File: src/rtl/bary_attr_interp_if.sv
// Sample stream between the divider, the barycentric interpolator and the shading stage:
// lambda1/lambda2 in, clamped attribute out, each side with its own valid/ready handshake.
interface bary_attr_interp_if #(
  parameter int unsigned ATTR_W = 16,
  parameter int unsigned Q_W    = 14
);
  logic              in_valid;
  logic              in_ready;
  logic [Q_W-1:0]    lambda1;
  logic [Q_W-1:0]    lambda2;
  logic              out_valid;
  logic              out_ready;
  logic [ATTR_W-1:0] attr_out;

  modport master (
    output in_valid, lambda1, lambda2, out_ready,
    input  in_ready, out_valid, attr_out
  );

  modport slave (
    input  in_valid, lambda1, lambda2, out_ready,
    output in_ready, out_valid, attr_out
  );
endinterface

File: src/rtl/bary_attr_interp.sv
// Barycentric attribute interpolator: A = a0*l0 + a1*l1 + a2*l2, with l0 = 1 - l1 - l2.
// The 3-stage stallable pipeline rounds half up and clamps the result to the attribute range.
module bary_attr_interp #(
  parameter int unsigned ATTR_W = 16,
  parameter int unsigned Q_W    = 14,
  parameter int unsigned FRAC   = 12
) (
  input  logic                clk,
  input  logic                rst,
  input  logic                attr_load,
  input  logic [ATTR_W-1:0]   attr0,
  input  logic [ATTR_W-1:0]   attr1,
  input  logic [ATTR_W-1:0]   attr2,
  bary_attr_interp_if.slave   bus,
  output logic                busy
);

  localparam int unsigned LW = Q_W + 2;
  localparam int unsigned PW = ATTR_W + 1 + LW;
  localparam int unsigned SW = 36;

  localparam logic signed [LW-1:0] ONE  = LW'(2 ** FRAC);
  localparam logic signed [SW-1:0] HALF = SW'(2 ** (FRAC - 1));
  localparam logic signed [SW-1:0] MAXV = SW'((2 ** ATTR_W) - 1);

  logic [ATTR_W-1:0]        r_a0, r_a1, r_a2;
  logic                     r_v1, r_v2, r_v3;
  logic signed [LW-1:0]     r_l0, r_l1, r_l2;
  logic [ATTR_W-1:0]        r_s1_a0, r_s1_a1, r_s1_a2;
  logic signed [PW-1:0]     r_p0, r_p1, r_p2;
  logic [ATTR_W-1:0]        r_attr_out;

  logic                     w_en1, w_en2, w_en3;
  logic                     w_in_ready, w_accept;
  logic signed [LW-1:0]     w_l1_ext, w_l2_ext, w_l0;
  logic signed [SW-1:0]     w_sum, w_rnd;
  logic [ATTR_W-1:0]        w_clamp;

  // Unsigned attribute widened to signed, then multiplied by a signed weight.
  function automatic logic signed [PW-1:0] mul_attr(
    input logic [ATTR_W-1:0]    a,
    input logic signed [LW-1:0] l
  );
    mul_attr = PW'($signed({1'b0, a})) * PW'(l);
  endfunction

  // A stage may load when it is empty or its content is moving on this cycle.
  assign w_en3      = !r_v3 || bus.out_ready;
  assign w_en2      = !r_v2 || w_en3;
  assign w_en1      = !r_v1 || w_en2;
  assign w_in_ready = !rst && w_en1;
  assign w_accept   = bus.in_valid && w_in_ready;

  assign w_l1_ext = LW'($signed(bus.lambda1));
  assign w_l2_ext = LW'($signed(bus.lambda2));
  assign w_l0     = ONE - w_l1_ext - w_l2_ext;

  assign w_sum = SW'(r_p0) + SW'(r_p1) + SW'(r_p2) + HALF;
  assign w_rnd = w_sum >>> FRAC;

  always_comb begin
    w_clamp = w_rnd[ATTR_W-1:0];
    if (w_rnd < 0) begin
      w_clamp = '0;
    end else if (w_rnd > MAXV) begin
      w_clamp = '1;
    end
  end

  always_ff @(posedge clk) begin
    if (rst) begin
      r_a0       <= '0;
      r_a1       <= '0;
      r_a2       <= '0;
      r_v1       <= 1'b0;
      r_v2       <= 1'b0;
      r_v3       <= 1'b0;
      r_l0       <= '0;
      r_l1       <= '0;
      r_l2       <= '0;
      r_s1_a0    <= '0;
      r_s1_a1    <= '0;
      r_s1_a2    <= '0;
      r_p0       <= '0;
      r_p1       <= '0;
      r_p2       <= '0;
      r_attr_out <= '0;
    end else begin
      if (attr_load) begin
        r_a0 <= attr0;
        r_a1 <= attr1;
        r_a2 <= attr2;
      end
      // Each sample carries its own attribute snapshot through the pipe.
      if (w_en1) begin
        r_v1 <= w_accept;
        if (w_accept) begin
          r_l0    <= w_l0;
          r_l1    <= w_l1_ext;
          r_l2    <= w_l2_ext;
          r_s1_a0 <= r_a0;
          r_s1_a1 <= r_a1;
          r_s1_a2 <= r_a2;
        end
      end
      if (w_en2) begin
        r_v2 <= r_v1;
        if (r_v1) begin
          r_p0 <= mul_attr(r_s1_a0, r_l0);
          r_p1 <= mul_attr(r_s1_a1, r_l1);
          r_p2 <= mul_attr(r_s1_a2, r_l2);
        end
      end
      if (w_en3) begin
        r_v3 <= r_v2;
        if (r_v2) begin
          r_attr_out <= w_clamp;
        end
      end
    end
  end

  assign bus.in_ready  = w_in_ready;
  assign bus.out_valid = r_v3;
  assign bus.attr_out  = r_attr_out;
  assign busy          = r_v1 | r_v2 | r_v3;

endmodule

File: src/flat_wrapper.sv
// flat-port wrapper written by rule: the top's interface ports become plain ports
module bary_attr_interp_flat 
#(
  parameter int unsigned ATTR_W = 16,
  parameter int unsigned Q_W    = 14,
  parameter int unsigned FRAC   = 12
)
  (clk, rst, attr_load, attr0, attr1, attr2, busy, bus_in_valid, bus_lambda1, bus_lambda2, bus_out_ready, bus_in_ready, bus_out_valid, bus_attr_out);
  bary_attr_interp_if #(.ATTR_W(ATTR_W), .Q_W(Q_W)) bus_i ();
  input  logic clk;
  input  logic rst;
  input  logic attr_load;
  input  logic [ATTR_W-1:0] attr0;
  input  logic [ATTR_W-1:0] attr1;
  input  logic [ATTR_W-1:0] attr2;
  output logic busy;
  input wire logic [$bits(bus_i.in_valid)-1:0] bus_in_valid;
  input wire logic [$bits(bus_i.lambda1)-1:0] bus_lambda1;
  input wire logic [$bits(bus_i.lambda2)-1:0] bus_lambda2;
  input wire logic [$bits(bus_i.out_ready)-1:0] bus_out_ready;
  output wire logic [$bits(bus_i.in_ready)-1:0] bus_in_ready;
  output wire logic [$bits(bus_i.out_valid)-1:0] bus_out_valid;
  output wire logic [$bits(bus_i.attr_out)-1:0] bus_attr_out;
  assign bus_i.in_valid = bus_in_valid;
  assign bus_i.lambda1 = bus_lambda1;
  assign bus_i.lambda2 = bus_lambda2;
  assign bus_i.out_ready = bus_out_ready;
  assign bus_in_ready = bus_i.in_ready;
  assign bus_out_valid = bus_i.out_valid;
  assign bus_attr_out = bus_i.attr_out;
  bary_attr_interp #(.ATTR_W(ATTR_W), .Q_W(Q_W), .FRAC(FRAC)) u_core (.clk(clk), .rst(rst), .attr_load(attr_load), .attr0(attr0), .attr1(attr1), .attr2(attr2), .bus(bus_i), .busy(busy));
endmodule
File: config.mk
export PLATFORM = ihp-sg13g2
export DESIGN_NAME = bary_attr_interp_flat
export DESIGN_NICKNAME = d
export VERILOG_FILES = /design/src/rtl/bary_attr_interp_if.sv /design/src/rtl/bary_attr_interp.sv /design/src/flat_wrapper.sv
export SDC_FILE = /design/constraint.sdc
export NUM_CORES = 2
export LEC_CHECK = 0
export BUFFER_PORTS_ARGS = -buffer_cell sg13g2_buf_2
export CAP_MARGIN = 20
export CORE_AREA = 22 22 479 482
export CTS_BUF_LIST = sg13g2_buf_16
export CTS_CLUSTER_SIZE = 5
export DETAILED_ROUTE_END_ITERATION = 10
export DIE_AREA = 0 0 501 504
export GPL_TIMING_DRIVEN = 0
export PLACE_DENSITY_LB_ADDON = 0.05
export SYNTH_ARGS = -nofsm -noshare
export SYNTH_HDL_FRONTEND = slang
export SYNTH_SLANG_ARGS = --single-unit
File: constraint.sdc
create_clock -name clk -period 11.6 [get_ports clk]
set_clock_uncertainty 0.15 [all_clocks]
set_input_delay 1.16 -clock clk [delete_from_list [all_inputs] [get_ports clk]]
set_output_delay 1.16 -clock clk [all_outputs]
set_load 0.02 [all_outputs]
# After elaboration in Yosys (flattened, before gate mapping)
# Cells that the tools add are included.
totals:
  regBits: 254
  inputBits: 81
  out_inout_bits: 19
  word_cells: 42
op_classes:
  add_sub_neg: 5
  mul: 3
  magnitude_cmp: 2
  muxes: 2
  bitwise: 2
  reduce_logical: 12
op_table:
  columns: ["cell", "n"]
  rows:
  - ["$mul 17x14->31", 2]
  - ["$add 36x13->36 const B", 1]
  - ["$add 34x31->35", 1]
  - ["$add 33x31->34", 1]
  - ["$mul 17x16->33", 1]
  - ["$mux 16", 2]
  - ["$gt 24x17->1 const B", 1]
  - ["$lt 24x1->1 const B", 1]
  - ["$sub 15x14->16", 1]
  - ["$sub 14x14->15 const A", 1]
  - ["$reduce_and 2->1", 3]
  - ["$logic_not 1->1", 4]
  - ["$logic_or 1x1->1", 3]
  - ["$logic_and 1x1->1", 2]
  - ["$or 1x1->1", 2]

# Depth between registers and ports, before layout
logic_depth:
  ltp_word: 7
  ltp_mapped: 38
  mapped_depth_nobuf: 28

# Least setup slack after synthesis
# Ideal clock, no wire load.
synth_path:
  path_type: "reg-to-reg"
  from: "register u_core.r_l0[5]"
  to: "register u_core.r_p0[29]"
  setup_ns: 0.139
  arrival_ns: 3.894
  t_required_ns: 11.311
  path_slack_ns: 7.417
  path_stages_with_launch: 32
  n_path_buf: 3
  synth_period_minus_slack_ns: 4.183
  cell_sequence: "dfrbpq_1 > buf_16 > nand2_2 > xor2_1 > xnor2_1 > xor2_1 > xnor2_1 > xor2_1 > xor2_1 > xnor2_1 > xnor2_1 > xnor2_1 > o21ai_1 > and4_1 > a221oi_1 > a22oi_1 > nor4_2 > o21ai_1 > buf_4 > a21o_1 > a21o_2 > a21o_2 > nand3_1 > nand3_1 > o21ai_1 > a221oi_1 > buf_4 > nor2_2 > nor2_1 > a221oi_1 > mux2_1 > a221oi_1"
synth_between:
  elab_chain_len: 1
synth_lines:
  columns: ["item", "line", "source"]
  rows:
  - ["start, declared", "bary_attr_interp.sv:28", "logic signed [LW-1:0] r_l0, r_l1, r_l2;"]
  - ["start signal, assigned", "bary_attr_interp.sv:98", "r_l0 <= w_l0;"]
  - ["$mul 17x16->33", "bary_attr_interp.sv:44", "mul_attr = PW'($signed({1'b0, a})) * PW'(l);"]
  - ["end signal, assigned", "bary_attr_interp.sv:109", "r_p0 <= mul_attr(r_s1_a0, r_l0);"]
  - ["end, declared", "bary_attr_interp.sv:30", "logic signed [PW-1:0] r_p0, r_p1, r_p2;"]
# Every way passes these cells.
# A chain may end at the register's enable or synchronous reset.

# Final worst setup path
layout_path:
  from: "register u_core.r_s1_a0[2]"
  to: "register u_core.r_p0[30]"
layout_between:
  elab_chain_len: 1
layout_lines:
  columns: ["item", "line", "source"]
  rows:
  - ["start, declared", "bary_attr_interp.sv:29", "logic [ATTR_W-1:0] r_s1_a0, r_s1_a1, r_s1_a2;"]
  - ["start signal, assigned", "bary_attr_interp.sv:101", "r_s1_a0 <= r_a0;"]
  - ["$mul 17x16->33", "bary_attr_interp.sv:44", null]
# Every way passes these cells.

==> results.tsv <==
stage	metric	value	unit
sta	Peak Freq	0.164	GHz
drt	drt first pass iters	5	
logic_synthesis	most common cell in the netlist	nand2_1	
clock_tree	Sink Count	252	
placed_design	routability congestion estimate	0.505	
drt	routed wire length per instance	30.6	um
sta	max-fanout violation count	0	
drt	DRC viols	0	
cells_and_area	# diodes	0	
job	Max-Cap Viols	0	
floorplan	Row Count	121	
drt	Antenna Nets Post-Route	0	
pwr	total power	3.41	mW
drt	number of DRC markers in iteration 0	2994	
logic_synthesis	syn_area_per_cell	11.2	sq um
clock_tree	CTS tree	done	
cells_and_area	Layout area overhead	9.62	%
critical_path	r2r startpoint	u_core.r_s1_a0[2]	
logic_synthesis	post-synth design cell area	81100	sq um
clock_tree	clock latency on the worst-skew pair	310	ps
clock_tree	CTS clk-pin slew, worst paths	20	ps
floorplan	placeable core area	209000	sq um
drt	vias per cell	6.11	
logic_synthesis	largest family of logic cells by synthesized area	simple AND/OR/NAND/NOR gates	
sta	RSZ-0062 raised after global routing	false	
sta	Final period util	52.7	%
sta	final hold violation count	0	
cells_and_area	post-route cell area	88900	sq um
critical_path	Crit. End Element	flop	
clock_tree	Max clock buf depth	3	
cells_and_area	FILL cells	13800	
floorplan	num tapcells	0	
floorplan	initial core utilization	38.8	%
logic_synthesis	Seq/Total Area, Yosys	15.2	%
floorplan	die width	501	um
logic_synthesis	top cells by area, synth	xnor2_1, dfrbpq_1, nand2_1	
clock_tree	post-cts sizing count	0	
logic_synthesis	most frequent cells after synthesis	nand2_1, xnor2_1, o21ai_1	
logic_synthesis	Synth top area share	17.8	%
logic_synthesis	Yosys reg bits	252	
clock_tree	CTS root buf	buf_16	
global_routing	total track usage	12.1	%
critical_path	Worst R2R Path Depth	38	
sta	setup violators final	0	
placed_design	HPWL Detailed	209000	um
hold_path	Hold Crit Depth	2	
hold_path	HP Class	reg -> reg	
drt	Total Wirelength	243000	um
critical_path	CP startpoint kind	flop	
global_routing	gr ovfl total	0	
critical_path	Critical Path AT	6130	ps
critical_path	critical path required time	11620	ps
clock_tree	postcts setup bufs	0	
placed_design	Area after DPL	85900	sq um
logic_synthesis	post-synthesis simple-gate area fraction	32.0	%
logic_synthesis	post-synth top area cell	xnor2_1	
sta	Worst Hold Margin	127	ps
critical_path	CP max FO	8	
critical_path	CP Launch Point	u_core.r_s1_a0[2]	
logic_synthesis	Synth cell types	36	
clock_tree	cts hold-fix bufs	0	
global_routing	antenna violations before repair	4	
floorplan	DIE HEIGHT	504	um
logic_synthesis	compound-gate portion of the synthesized area	18.6	%
floorplan	I/O pin count	100	
pwr	maximum VDD drop	0.00252	V
placed_design	port bufs	75	
critical_path	Setup CP Type	reg -> reg	
logic_synthesis	Syn Inst Count	7231	
sta	Setup TNS	0	ps
status	status	complete, no violations	
hold_path	hold path endpoint	u_core.r_s1_a1[7]	
sta	fin crit period	6110	ps
critical_path	R2R setup slack	5490	ps
sta	Pins Over Slew Limit	0	
cells_and_area	area of the multi-input gates	61300	sq um
logic_synthesis	yosys warns	1	
hold_path	Hold Crit Start	u_core.r_a1[7]	
pwr	pwr dens	38.3	nW/um^2
global_routing	largest net degree at the start of global routing	9	
sta	Slew @ Worst Pin	531	ps
cells_and_area	Layout Nets	8022	
pwr	P_leak	7780	nW
clock_tree	H-tree depth	3	
logic_synthesis	mux cell area share after synthesis	0.806	%
cells_and_area	Reg area	12300	sq um
global_routing	first-pass GRT wire length	350000	um
logic_synthesis	post-synthesis xor/xnor area fraction	24.3	%
critical_path	Max stage delay on crit path	420	ps
sta	relative slew slack	78.8	%
critical_path	R2R Path End	u_core.r_p0[30]	
drt	Vias	48600	
clock_tree	Num CTS Buffers	60	
logic_synthesis	main flop type after synthesis	dfrbpq_1	
critical_path	CP most frequent cell	xnor2_1	
global_routing	vias in the first global route	46400	
floorplan	DIE AREA	253000	sq um
cells_and_area	ratio of cells with drive above 1 in the final layout	4.56	%
critical_path	CP max stage cell	nor3_1	
layout make-up:
class	count	area share (%)
Tie cell	252	2.06
Clock inverter	1	0.0122
Sequential cell	252	13.9
Inverter	166	1.02
Clock buffer	65	3.32
Timing Repair Buffer	397	3.40
Buffer	747	7.30
Multi-Input combinational cell	6065	69.0
routing by layer:
metal	GRT usage, %	up-vias	wire length (um)
Metal1	-	24800	-
Metal2	28.8	22300	121000
Metal3	19.9	1508	109000
Metal4	0.476	29	12700
Metal5	0.0721	-	539
metrics by stage:
step / cells / utilization, % / worst slack, ps
2_1_floorplan: 7482 / - / 7420
3_3_place_gp: 7557 / 40.0 / 6350
3_5_place_dp: 7879 / 41.1 / 5610
4_1_cts: 7945 / 42.6 / 5580
5_1_grt: 7945 / 42.6 / 5060
6_report: 7945 / 42.6 / 5490
how the worst max path moves through the flow:
stage	end
floorplan	u_core.r_p0[29]
global placement	u_core.r_p2[28]
detailed placement	u_core.r_p0[30]
CTS	u_core.r_p0[30]
global route	u_core.r_p0[30]
finish	u_core.r_p0[30]
worst max-delay path, delay by kind of cell, from the launching register on:
family	cells	cell delay, ps
AND/OR/NAND/NOR	6	1030
AO/OA/AOI/OAI	12	1640
buffers and inverters	12	1870
flip-flops	1	180
XOR/XNOR	8	1130
cells in the final DEF, fill, tap and decap left out, drive strengths merged:
cell type and instances:
tiehi 252, nor4 19, or3 26, a22oi 136
and3 42, xor2 366, a221oi 68, nand4 86
a21o 168, inv 167, nor2b 120, a21oi 484
o21ai 666, nand2b 298, nand3 125, nor3 120
nand2 1287, and2 216, mux2 36, nand3b 40
buf 1209, and4 8, dfrbpq 252, or4 4
or2 201, nor2 557, xnor2 992
state kept, by name, indices dropped and copies added (netlist names), 14 cells and up:
name / count
u_core.r_p2: 30
u_core.r_a1: 16
u_core.r_s1_a1: 16
u_core.r_l2: 14
u_core.bus.attr_out: 16
u_core.r_p1: 31
u_core.r_p0: 32
u_core.r_s1_a2: 16
u_core.r_a0: 16
u_core.r_l1: 14
u_core.r_s1_a0: 16
u_core.r_a2: 16
u_core.r_l0: 16
report_power, final:
group	total, mW	switching (mW)	internal [mW]
sequential	1.25	0.0150	1.24
combinational	0.969	0.618	0.351
clock	1.18	0.363	0.812
total	3.41	0.995	2.40
cells by family (layout without fill, tap and decap cells):
logic type      Yosys count  after routing
other cells               1            252
xor+xnor               1358           1358
flops                   252            252
compound gates         1522           1522
buf+inv                 913           1376
mux                      36             36
simple gates           3149           3149
(Power assumes the default switching activity.)
